## src/rtl/bridge_tx_ctrl.sv

```systemverilog
// Result-side ping-pong tile store that streams each finished matrix downstream, one tile per beat.
// Define TRANSPOSE_OUT_EN to read tiles column-major (row advancing fastest) instead of row-major.
module bridge_tx_ctrl #(
  parameter int DATA_WIDTH = 64,
  parameter int ROW_Y      = 4,
  parameter int COL_Y      = 2
) (
  input  logic                       clk,
  input  logic                       rst,
  input  logic                       res_valid,
  input  logic [DATA_WIDTH-1:0]      res_data,
  output logic                       tx_valid,
  input  logic                       tx_ready,
  output logic [DATA_WIDTH-1:0]      tx_data,
  output logic [$clog2(ROW_Y):0]     tx_row_idx,
  output logic [$clog2(COL_Y):0]     tx_col_idx,
  output logic                       tx_row_last,
  output logic                       tx_last,
  output logic                       mat_done,
  output logic                       overflow_err,
  output logic [1:0]                 bank_full
);

  localparam int DEPTH      = ROW_Y * COL_Y;
  localparam int ADDR_WIDTH = (DEPTH > 1) ? $clog2(DEPTH) : 1;
  localparam int RW         = $clog2(ROW_Y) + 1;
  localparam int CW         = $clog2(COL_Y) + 1;

  localparam logic [0:0] T_IDLE = 1'b0;
  localparam logic [0:0] T_SEND = 1'b1;

  logic [DATA_WIDTH-1:0] mem_q [2][DEPTH];

  logic                  wr_bank_q, wr_bank_d;
  logic [ADDR_WIDTH-1:0] wr_addr_q, wr_addr_d;
  logic                  rd_bank_q, rd_bank_d;
  logic [RW-1:0]         rd_row_q, rd_row_d;
  logic [CW-1:0]         rd_col_q, rd_col_d;
  logic [1:0]            bank_full_q, bank_full_d;
  logic                  overflow_err_q, overflow_err_d;
  logic                  mat_done_q, mat_done_d;
  logic [0:0]            state_q, state_d;

  logic                  wr_en;
  logic                  tx_hs;
  logic                  row_end;
  logic                  col_end;
  logic                  beat_last;
  logic [ADDR_WIDTH-1:0] rd_addr;

  assign rd_addr   = ADDR_WIDTH'(int'(rd_row_q) * COL_Y + int'(rd_col_q));
  assign row_end   = (rd_row_q == RW'(ROW_Y - 1));
  assign col_end   = (rd_col_q == CW'(COL_Y - 1));
  assign beat_last = (rd_addr == ADDR_WIDTH'(DEPTH - 1));
  assign tx_hs     = (state_q == T_SEND) && tx_ready;
  assign wr_en     = res_valid && !bank_full_q[wr_bank_q];

  always_comb begin
    wr_bank_d      = wr_bank_q;
    wr_addr_d      = wr_addr_q;
    rd_bank_d      = rd_bank_q;
    rd_row_d       = rd_row_q;
    rd_col_d       = rd_col_q;
    bank_full_d    = bank_full_q;
    overflow_err_d = overflow_err_q;
    mat_done_d     = 1'b0;
    state_d        = state_q;

    // Writes see the pre-edge full flags, so a same-edge release never admits a tile.
    if (res_valid && bank_full_q[wr_bank_q]) begin
      overflow_err_d = 1'b1;
    end
    if (wr_en) begin
      if (wr_addr_q == ADDR_WIDTH'(DEPTH - 1)) begin
        bank_full_d[wr_bank_q] = 1'b1;
        wr_bank_d              = !wr_bank_q;
        wr_addr_d              = '0;
      end else begin
        wr_addr_d = wr_addr_q + ADDR_WIDTH'(1);
      end
    end

    case (state_q)
      T_IDLE: begin
        if (bank_full_q[rd_bank_q]) begin
          state_d = T_SEND;
        end
      end
      default: begin
        if (tx_hs) begin
          if (beat_last) begin
            bank_full_d[rd_bank_q] = 1'b0;
            rd_bank_d              = !rd_bank_q;
            rd_row_d               = '0;
            rd_col_d               = '0;
            mat_done_d             = 1'b1;
            state_d                = bank_full_q[!rd_bank_q] ? T_SEND : T_IDLE;
          end else begin
`ifdef TRANSPOSE_OUT_EN
            if (row_end) begin
              rd_row_d = '0;
              rd_col_d = rd_col_q + CW'(1);
            end else begin
              rd_row_d = rd_row_q + RW'(1);
            end
`else
            if (col_end) begin
              rd_col_d = '0;
              rd_row_d = rd_row_q + RW'(1);
            end else begin
              rd_col_d = rd_col_q + CW'(1);
            end
`endif
          end
        end
      end
    endcase
  end

  always_ff @(posedge clk) begin
    if (rst) begin
      wr_bank_q      <= 1'b0;
      wr_addr_q      <= '0;
      rd_bank_q      <= 1'b0;
      rd_row_q       <= '0;
      rd_col_q       <= '0;
      bank_full_q    <= 2'b00;
      overflow_err_q <= 1'b0;
      mat_done_q     <= 1'b0;
      state_q        <= T_IDLE;
    end else begin
      wr_bank_q      <= wr_bank_d;
      wr_addr_q      <= wr_addr_d;
      rd_bank_q      <= rd_bank_d;
      rd_row_q       <= rd_row_d;
      rd_col_q       <= rd_col_d;
      bank_full_q    <= bank_full_d;
      overflow_err_q <= overflow_err_d;
      mat_done_q     <= mat_done_d;
      state_q        <= state_d;
    end
  end

  always_ff @(posedge clk) begin
    if (wr_en) begin
      mem_q[wr_bank_q][wr_addr_q] <= res_data;
    end
  end

  assign tx_valid     = (state_q == T_SEND);
  assign tx_data      = mem_q[rd_bank_q][rd_addr];
  assign tx_row_idx   = rd_row_q;
  assign tx_col_idx   = rd_col_q;
`ifdef TRANSPOSE_OUT_EN
  assign tx_row_last  = tx_valid && row_end;
`else
  assign tx_row_last  = tx_valid && col_end;
`endif
  assign tx_last      = tx_valid && beat_last;
  assign mat_done     = mat_done_q;
  assign overflow_err = overflow_err_q;
  assign bank_full    = bank_full_q;

endmodule

```

## config.mk

```make
export PLATFORM = asap7
export DESIGN_NAME = bridge_tx_ctrl
export DESIGN_NICKNAME = d
export VERILOG_FILES = /design/src/rtl/bridge_tx_ctrl.sv
export SDC_FILE = /design/constraint.sdc
export NUM_CORES = 1
export LEC_CHECK = 0
export ABC_AREA = 1
export BUFFER_PORTS_ARGS = -buffer_cell BUFx2_ASAP7_75t_R
export CAP_MARGIN = 20
export CORE_MARGIN = 3
export CORE_UTILIZATION = 30
export CORNER = BC
export DETAILED_ROUTE_END_ITERATION = 16
export RECOVER_POWER = 50
export SLEW_MARGIN = 20
export SYNTH_ARGS = -nofsm -noshare
export SYNTH_HDL_FRONTEND = slang
export SYNTH_SLANG_ARGS = --single-unit
```

## constraint.sdc

```tcl
# times in ps, capacitances in fF
create_clock -name clk -period 598 [get_ports clk]
set_input_delay 119.6 -clock clk [delete_from_list [all_inputs] [get_ports clk]]
set_output_delay 119.6 -clock clk [all_outputs]
set_load 5 [all_outputs]
```

==> key figures, run 1 <==
Final layout
  • Final net count: between 6000 and 7000
  • Most common cell after layout, fill and taps aside: NAND2x1
  • P&R area growth vs syn: 2.93%
  • Core Util, Final: 0.311
  • # diodes: 0
  • Final instance area: ~910 sq um
  • Fraction of layout cells with a size suffix above 1: 0.101
  • Commonest cells after routing, fill and taps aside: NAND2x1, AOI21x1, DFFHQNx1

Timing
  • Pins Over Slew Limit: about 250
  • Final setup viols: 0
  • Hold Vio Cnt, Final: 0
  • Crit path time final: 591 ps
  • FMAX: approximately 1700 MHz
  • Worst Skew: slightly above 8 ps
  • Setup TNS: 0 ps
  • Setup ws final: about 7.3 ps
  • RSZ-0062 raised after global routing: false
  • Slew @ Worst Pin: around 400 ps
  • Fin crit share: 0.988
  • Min Hold Slack: around 38 ps
  • Rel. slew slack: -0.267

GRT
  • Pin count of the biggest net entering global routing: ~120
  • Total GRT Usage: 0.0727
  • Vias in the first global route: between 50000 and 60000
  • M4 Track Usage GR: 0.0129
  • Global-route layer with the greatest usage: M3
  • M2 GRT Util: 0.162
  • Wire length of the first global-routing pass: between 30 and 40 mm
  • M3 GRT Util: 0.162
  • Global route overflow: 0

Run
  • Max-cap violations: 5

Power and ir drop
  • Switch Pwr: between 2 and 2.5 mW
  • Int Power: around 5.3 mW
  • LEAKAGE: 574 nW
  • Clock share of power: 0.335
  • Combinational share of power: 0.211
  • Peak VDD IR: between 4000 and 5000 uV
  • Switch share: 0.282
  • Flop pwr share: 0.454
  • Power per cell area: approximately 8200 nW/um^2

Die
  • Die H: roughly 60 um
  • I/O pins: about 140
  • Die span in x: 60.1 um
  • Number of cell rows: ~200
  • DIE AREA: around 3600 sq um
  • Starting density of the core: 0.302
  • Core box area: about 2900 sq um

Worst setup path
  • CP max FO: 39
  • Startpoint types: flop
  • Worst path required time: roughly 660 ps
  • CP arrival: about 660 ps
  • Critical Path End Type: flop
  • Critical path class: flop to flop

CTS
  • Post-CTS sizing: 0
  • Sink Count: approximately 1000
  • Clk slew on worst S/H paths: about 18 ps
  • CTS tree: done
  • CTS Hold Buffers Added: 0
  • # H-tree levels: 2
  • TritonCTS Buffers: 52
  • Post-CTS Setup Bufs: 0
  • CTS Buffer Depth: 3
  • Worst-skew pair later-pin latency: 78 ps
  • Root Driver: BUFx16f

Place
  • Buffers on Ports: 143
  • Dpl hpwl: around 14 mm
  • Cell Area, Placed: 874 sq um
  • GP Congestion: between 0.5 and 0.6
  • Placement Setup Slack: 119 ps

Synthesis
  • Syn_nets: 7241
  • Post-Syn Instances: ~7200
  • Mean Syn Cell Area: ~0.12 sq um
  • Post-synthesis sequential area ratio: 0.345
  • Synth cell types: 26
  • Register bit count reported by yosys: approximately 1000
  • Warnings from Yosys: 1
  • Cell Area, Synth: between 800 and 900 sq um

Detailed routing
  • Vias post-DR: between 50000 and 60000
  • Initial DRC count: around 710
  • Residual DRC: 0
  • DRT Wirelength: 22.6 mm
  • Via density: just under 8
  • Drt pass-1 iters: 4
  • Final antenna-violating net count: 0
  • Avg WL per Cell: approximately 3.0 um

Run status
  • Failing checks: capacitance limit, slew limit
  • Status: finished, violations left

Hold path
  • Worst min path class: flop to flop
## kinds of logic after synthesis
kind of cell | after synthesis | synth area share
buf+inv | 1441 | 0.0998
xor+xnor | 3 | 0.000547
compound gates | 2264 | 0.281
simple gates | 2425 | 0.274
flops | 1040 | 0.345
## state kept, by name (all words and copies together), names as in the netlist, 2 cells and up, named ones only
register / count
wr_addr_q: 3
mem_q: 1024
tx_col_idx: 2
bank_full: 2
tx_row_idx: 3
## worst max-delay path, stage by stage (launching register included)
cell	delay, ps
DFFHQNx1	158
INVx3	89
NAND2x1	20
AOI21x1	13
BUFx2	33
AND3x1	133
BUFx6f	42
NAND2x1	14
NAND2x1	13
## final cells by class
class	count	area (sq um)
clock buffer	83	29.4
clock inverter	15	1.69
fill	12900	2000
inverter	792	34.8
multi-input combinational	4692	489
sequential	1040	303
tap	599	17.5
timing repair buffer	321	29.4
## synthesized netlist by cell type
| master | count | area [sq um] |
|---|---|---|
| BUFx3 | 110 | 9.62 |
| BUFx4 | 5 | 0.510 |
| NOR2x2 | 3 | 0.437 |
| BUFx6f | 23 | 3.35 |
| OA211x2 | 1 | 0.117 |
| INVx1 | 791 | 34.6 |
| DFFHQNx1 | 1040 | 303 |
| AND2x2 | 10 | 0.875 |
| NAND2x2 | 2 | 0.292 |
| OA21x2 | 250 | 25.5 |
| OAI21x1 | 253 | 29.5 |
| BUFx12f | 6 | 1.57 |
| AND3x1 | 11 | 0.962 |
| NAND3x1 | 5 | 0.802 |
| NAND2x1 | 1610 | 141 |
| AOI21x1 | 1290 | 150 |
| AO21x1 | 470 | 41.1 |
| BUFx4f | 24 | 2.80 |
| XOR2x2 | 2 | 0.321 |
| XNOR2x2 | 1 | 0.160 |
| BUFx5 | 3 | 0.350 |
| NOR2x1 | 396 | 34.6 |
| NOR3x1 | 387 | 62.1 |
| AND3x4 | 1 | 0.204 |
| INVx2 | 1 | 0.0583 |
| BUFx2 | 478 | 34.8 |
## power groups by stage
stage | clock network, mW | registers (mW) | logic, mW
after global placement | 0 | 3.47 | 1.55
after CTS | 2.51 | 3.38 | 1.57
after floorplan | 0 | 3.46 | 1.38
after global routing | 2.59 | 3.38 | 1.65
final | 2.49 | 3.37 | 1.57
after detailed placement | 0 | 3.47 | 1.57
## worst paths after layout
kind | cells after the start | slack (ps) | startpoint | end
setup reg to reg | 8 | 7 | wr_bank_q$_SDFFE_PP0P_ | mem_q[0][148]$_DFFE_PP_
hold reg to reg | 1 | 38 | tx_row_idx[2]$_SDFFE_PP0P_ | tx_row_idx[2]$_SDFFE_PP0P_
hold / removal | 1 | 38 | tx_row_idx[2]$_SDFFE_PP0P_ | tx_row_idx[2]$_SDFFE_PP0P_
setup / recovery | 8 | 7 | wr_bank_q$_SDFFE_PP0P_ | mem_q[0][148]$_DFFE_PP_
## metrics by stage
| stage | instances | total power [mW] |
|---|---|---|
| after floorplan | 7173 | 4.84 |
| after global placement | 7438 | 5.02 |
| after detailed placement | 7438 | 5.04 |
| after CTS | 7536 | 7.46 |
| after global routing | 7542 | 7.62 |
| final | 7542 | 7.43 |
## layer usage
metal,vias to the layer above,wire length [um]
M2,33900,8560
M6,2,0
M1,22200,-
M7,-,0
M3,2604,11900
M5,2,533
M4,264,1640
No activity file was read; power rests on OpenSTA's default activity.
==> run 2, diff against run 1 <==
RECOVER_POWER = 100   (was 50)
==> key figures, run 2 (same netlist as run 1, synthesis figures left out) <==
Run status
  • Status: finished, violations left
  • Failing checks: capacitance limit, slew limit

Place
  • Buffers on Ports: 143 (unchanged)
  • Cell Area, Placed: 874 sq um (unchanged)
  • Placement Setup Slack: 119 ps (unchanged)
  • DP Cell Count: 7438 (unchanged)
  • GP Congestion: 0.550 (unchanged)
  • Dpl hpwl: 14.0 mm (unchanged)

Timing
  • Pins Over Slew Limit: 255 (+4.1%)
  • RSZ-0062 raised after global routing: false
  • Crit path time final: 592 ps (+1.21 ps)
  • Slew @ Worst Pin: 397 ps (-8.23 ps)
  • Fin crit share: 0.990 (+0.00203)
  • Setup TNS: 0 ps (unchanged)
  • Rel. slew slack: -0.242 (+0.0257)
  • Worst Skew: 9.91 ps (+1.73 ps)
  • Hold Vio Cnt, Final: 0 (unchanged)
  • Setup ws final: 6.06 ps (-1.21 ps)
  • FMAX: 1690 MHz (-0.20%)
  • Final setup viols: 0 (unchanged)

Power and ir drop
  • LEAKAGE: 573 nW (-0.33%)
  • Peak VDD IR: 4100 uV (about the same)
  • Power per cell area: 8220 nW/um^2 (about the same)

Worst setup path
  • Startpoint types: flop
  • Critical path class: flop to flop
  • CP arrival: 656 ps (about the same)
  • CP max FO: 39 (unchanged)
  • Slowest-stage cell, CP: DFFHQNx1
  • Worst stage delay on the critical path: 174 ps (+15 ps)
  • Worst path required time: 662 ps (-2 ps)
  • Critical Path End Type: flop
  • Most used cell, CP: BUFx2
  • CP cell instances: INVx3 -> NAND2x1 -> AOI21x1 -> BUFx2 -> NAND3x1 -> BUFx2 -> NOR3x1 -> NOR2x1

Detailed routing
  • DRT Wirelength: 22.6 mm (about the same)
  • Avg WL per Cell: 3.00 um (about the same)
  • Initial DRC count: 682 (-3.3%)
  • Final antenna-violating net count: 0 (unchanged)
  • Drt pass-1 iters: 4 (unchanged)
  • Vias post-DR: 59100 (+0.31%)
  • Via density: 7.84 (+0.31%)
  • Residual DRC: 0 (unchanged)

Die
  • Starting density of the core: 0.302 (unchanged)
  • Die span in x: 60.1 um (unchanged)
  • Core box area: 2910 sq um (unchanged)
  • DIE AREA: 3620 sq um (unchanged)
  • Number of cell rows: 199 (unchanged)
  • Die H: 60.1 um (unchanged)
  • I/O pins: 144 (unchanged)

Final layout
  • # diodes: 0 (unchanged)
  • FF+latch area: 303 sq um (unchanged)
  • Final net count: 6967 (unchanged)
  • Fraction of layout cells with a size suffix above 1: 0.101 (unchanged)
  • Area of the multi-input gates: 489 sq um (unchanged)
  • Layout fillers: 12900 (+0.093%)
  • Biggest register: mem_q
  • Most common cell after layout, fill and taps aside: NAND2x1
  • Max reg flops: 1024 (unchanged)
  • Finished Layout Cells: 7542 (unchanged)
  • Final instance area: 904 sq um (about the same)
  • P&R area growth vs syn: 2.83% (about the same)
  • Commonest cells after routing, fill and taps aside: NAND2x1, AOI21x1, DFFHQNx1

CTS
  • Post-CTS sizing: 0 (unchanged)
  • Clk slew on worst S/H paths: 18 ps (about the same)
  • Worst-skew pair later-pin latency: 78 ps (about the same)
  • Post-CTS Setup Bufs: 0 (unchanged)
  • Root Driver: BUFx16f
  • CTS tree: done
  • CTS Buffer Depth: 3 (unchanged)
  • CTS Hold Buffers Added: 0 (unchanged)
  • # H-tree levels: 2 (unchanged)
  • Sink Count: 1040 (unchanged)
  • TritonCTS Buffers: 52 (unchanged)

GRT
  • Wire length of the first global-routing pass: 32.9 mm (unchanged)
  • Pin count of the biggest net entering global routing: 116 (unchanged)
  • Global route overflow: 0 (unchanged)
  • Vias in the first global route: 52500 (unchanged)
  • Total GRT Usage: 0.0727 (unchanged)

Hold path
  • Worst min path class: flop to flop

Run
  • Max-cap violations: 5 (unchanged)
-- run 2: final cells by class --
class,instances,area share
timing repair buffer,321,0.0316
sequential,1040,0.335
clock inverter,15,0.00187
inverter,792,0.0384
tap,599,0.0193
multi-input combinational,4692,0.541
clock buffer,83,0.0326
-- run 2: per-stage QoR --
| step | util | power [mW] | hold WS (ps) |
|---|---|---|---|
| 6_report | 0.311 | 7.43 | 37.6 |
| 5_1_grt | 0.311 | 7.62 | 38.1 |
| 4_1_cts | 0.311 | 7.46 | 37.4 |
| 3_5_place_dp | 0.301 | 5.04 | 37.0 |
| 3_3_place_gp | 0.301 | 5.02 | 36.8 |
| 2_1_floorplan | - | 4.84 | 35.3 |
-- run 2: final timing paths --
| path | startpoint | to | slack (ps) | cells after the start |
|---|---|---|---|---|
| setup / recovery | wr_bank_q$_SDFFE_PP0P_ | mem_q[1][105]$_DFFE_PP_ | 6 | 8 |
| hold / removal | tx_row_idx[2]$_SDFFE_PP0P_ | tx_row_idx[2]$_SDFFE_PP0P_ | 38 | 1 |
| setup reg to reg | wr_bank_q$_SDFFE_PP0P_ | mem_q[1][105]$_DFFE_PP_ | 6 | 8 |
| hold reg to reg | tx_row_idx[2]$_SDFFE_PP0P_ | tx_row_idx[2]$_SDFFE_PP0P_ | 38 | 1 |
-- run 2: critical path: cells and delay by family, from the launching register on --
| family | cells | cell delay, ps |
|---|---|---|
| and+or+nand+nor | 4 | 151 |
| DFF | 1 | 174 |
| AOI/OAI and AO/OA | 1 | 10 |
| buffers and inverters | 3 | 163 |
-- run 2: report_power, final --
part / switching [mW] / internal (mW) / leakage (nW)
combinational: 0.939 / 0.626 / 382
sequential: 0.154 / 3.22 / 159
clock: 1.00 / 1.49 / 31.3
total: 2.09 / 5.33 / 573
-- run 2: per-layer routing --
metal / wire length (um) / track usage
M7: 0 / 0
M6: 0 / 0
M5: 527 / 0.0114
M4: 1650 / 0.0129
M3: 11900 / 0.162
M2: 8560 / 0.162
==> run 3, diff against run 2 <==
ABC_AREA = unset   (was 1)
TNS_END_PERCENT = 50   (was unset)
==> key figures, run 3 <==
Synthesis
  • Mean Syn Cell Area: 0.123 sq um (+0.55%)
  • Commonest cells post-synth: DFFHQNx1, INVx1, AO21x1, BUFx2, AND5x1
  • Area share of the largest cell type after synthesis: 0.402 (+0.0574)
  • Register bit count reported by yosys: 1040 (unchanged)
  • Cell Area, Synth: 754 sq um (-14%)
  • Post-synthesis sequential area ratio: 0.402 (+0.0574)
  • Top post-synthesis cells by area: DFFHQNx1, AO21x1, AND5x1, OA211x2, BUFx2
  • Area leader, netlist: DFFHQNx1
  • Ys flop type: DFFHQNx1
  • Post-Syn Instances: 6116 (-15%)
  • Syn_nets: 6184 (-15%)
  • Synth cell types: 30 (+15%)
  • Warnings from Yosys: 1 (unchanged)
  • Dominant cell by count in the synthesized netlist: DFFHQNx1
  • Asr flop ratio synth: 0 (unchanged)

Final layout
  • # diodes: 0 (unchanged)
  • Max reg flops: 1024 (unchanged)
  • FF+latch area: 303 sq um (about the same)
  • P&R area growth vs syn: 1.10%
  • Final instance area: 762 sq um (-16%)
  • Biggest register: mem_q
  • Area of the multi-input gates: 353 sq um (-28%)
  • Fraction of layout cells with a size suffix above 1: 0.235 (+0.134)
  • Most common cell after layout, fill and taps aside: DFFHQNx1
  • Commonest cells after routing, fill and taps aside: DFFHQNx1, INVx1, AO21x1
  • Final net count: 5748 (-17%)
  • Layout fillers: 10800 (-16%)

CTS
  • Post-CTS sizing: 0 (unchanged)
  • CTS tree: done
  • Root Driver: BUFx16f
  • CTS Buffer Depth: 3 (unchanged)
  • Sink Count: 1040 (unchanged)
  • # H-tree levels: 2 (unchanged)
  • Post-CTS Setup Bufs: 0 (unchanged)
  • Clk slew on worst S/H paths: 19 ps (about the same)
  • CTS Hold Buffers Added: 0 (unchanged)
  • Worst-skew pair later-pin latency: 78 ps (about the same)
  • TritonCTS Buffers: 51 (-1.9%)

Timing
  • Final setup viols: 28 (+28)
  • Setup ws final: -20.5 ps (-26.6 ps)
  • Setup TNS: -337 ps (-337 ps)
  • Pins Over Slew Limit: 340 (+33%)
  • RSZ-0062 raised after global routing: false
  • Min Hold Slack: 45.2 ps (+7.62 ps)
  • Crit path time final: 619 ps (+26.6 ps)
  • Rel. slew slack: -0.279 (-0.0370)
  • Hold Vio Cnt, Final: 0 (unchanged)
  • Worst Skew: 9.44 ps (-0.475 ps)
  • FMAX: 1620 MHz (-4.3%)
  • Fin crit share: 1.03 (+0.0445)
  • Slew @ Worst Pin: 409 ps (+11.8 ps)

Worst setup path
  • CP cell instances: BUFx2 -> INVx1 -> OR4x1 -> BUFx2 -> AO21x2
  • Critical path class: primary input to flop
  • CP arrival: 688 ps (+31 ps)
  • Worst stage delay on the critical path: 155 ps (-18 ps)
  • Worst path depth: 5 (-3)
  • Worst path required time: 667 ps (+4 ps)
  • Most used cell, CP: BUFx2
  • Reg2Reg Depth: 4 (-4)
  • CP max FO: 68 (+74%)
  • Startpoint types: primary input
  • Critical Path End Type: flop
  • Slowest-stage cell, CP: OR4x1
  • CP delay by family, top: buffers and inverters
  • Worst Path Buf+Inv: 3 (unchanged)

Die
  • I/O pins: 144 (unchanged)
  • Die span in x: 56.1 um (-6.7%)
  • Starting density of the core: 0.303 (+0.000667)
  • DIE AREA: 3150 sq um (-13%)
  • Number of cell rows: 184 (-7.5%)
  • Core box area: 2490 sq um (-14%)
  • Die H: 56.1 um (-6.7%)

Detailed routing
  • M4 Routed Length: 2.55 mm (+55%)
  • Vias post-DR: 58000 (-2.0%)
  • M2 WL: 8.09 mm (-5.5%)
  • Via density: 9.24 (+18%)
  • Initial DRC count: 1617 (+140%)
  • Drt pass-1 iters: 5 (+1)
  • Residual DRC: 0 (unchanged)
  • Final antenna-violating net count: 0 (unchanged)
  • M3 wire length: 11.1 mm (-6.9%)
  • DRT Wirelength: 22.4 mm (-1.2%)
  • Avg WL per Cell: 3.57 um (+19%)

Run
  • Max-cap violations: 7 (+2)

Power and ir drop
  • LEAKAGE: 502 nW (-12%)
  • Flop pwr share: 0.496 (+0.042)
  • Switch Pwr: 1.59 mW (-24%)
  • Int Power: 4.77 mW (-11%)
  • Total power: 6.36 mW (-14%)
  • Combinational share of power: 0.154 (-0.057)
  • Peak VDD IR: 3950 uV (-3.6%)
  • Power per cell area: 8350 nW/um^2 (+1.6%)
  • Clock share of power: 0.350 (+0.015)
  • Switch share: 0.250 (-0.0319)

Run status
  • Failing checks: capacitance limit, slew limit, setup timing
  • Status: finished, violations left

GRT
  • Pin count of the biggest net entering global routing: 158 (+36%)
  • Global route overflow: 0 (unchanged)
  • Wire length of the first global-routing pass: 31.8 mm (-3.3%)
  • Vias in the first global route: 49500 (-5.8%)
  • Total GRT Usage: 0.0807 (+0.00804)

Hold path
  • Worst min path class: flop to flop
  • Hold depth: 2 (+1)

Place
  • Placement Setup Slack: 183 ps (+63.7 ps)
  • Dpl hpwl: 11.6 mm (-18%)
  • GP Congestion: 0.555 (+0.93%)
  • Cell Area, Placed: 737 sq um (-16%)
  • Buffers on Ports: 143 (unchanged)
run 3: cell types whose count changed after synthesis, sizes merged, moves of 124 or more:
| cell | delta |
|---|---|
| AND5 | +453 |
| INV | +124 |
| AOI21 | -1287 |
| OR5 | +321 |
| NOR3 | -386 |
| OA211 | +386 |
| NAND2 | -1222 |
| AO21 | +498 |
| OAI21 | -253 |
run 3: final timing paths:
kind                                                start                       to  slack, ps
worst min register to register    mem_q[1][230]$_DFFE_PP_  mem_q[1][230]$_DFFE_PP_         45
worst max-delay path                            res_valid  mem_q[0][136]$_DFFE_PP_        -21
worst max register to register  wr_addr_q[2]$_SDFFE_PP0P_  mem_q[0][356]$_DFFE_PP_         30
worst min-delay path              mem_q[1][230]$_DFFE_PP_  mem_q[1][230]$_DFFE_PP_         45
run 3: final cells by class:
type                    instances  share of cell area
inverters                     916              0.0526
well taps                     554              0.0212
clock buffers                  75              0.0332
flip-flops and latches       1040               0.398
repair buffers                260              0.0309
clock inverters                13             0.00149
multi-input cells            3411               0.463
run 3: routing by layer:
metal	vias up	share of wire	track usage
M1	20700	-	-
M2	32400	0.36	0.181
M3	4482	0.50	0.171
M4	383	0.11	0.0209
M5	2	0.029	0.0156
M6	0	0	0
M7	-	0	0
run 3: cells by family after synthesis:
family	count (synthesis)	synth area share
AO/OA/AOI/OAI	1812	0.250
buffers and inverters	1665	0.131
AND/OR/NAND/NOR	1595	0.216
flip-flops	1040	0.402
XOR/XNOR	4	0.000851
run 3: power by group through the flow:
stage	Sequential (mW)	Combinational, mW	Clock (mW)
finish	3.15	0.981	2.22
floorplan	3.23	0.828	0
global placement	3.25	0.964	0
global route	3.16	1.02	2.30
CTS	3.16	0.974	2.23
detailed placement	3.25	0.967	0
run 3: through the flow:
step	cells	util
4_1_cts	6265	0.307
5_1_grt	6269	0.306
6_report	6269	0.306
3_5_place_dp	6177	0.296
2_1_floorplan	6116	-
3_3_place_gp	6177	0.296
run 3: tightest hold or removal path, stage by stage (launching register included):
cell	delay [ps]
DFFHQNx1	36
INVx1	7
AO21x1	15
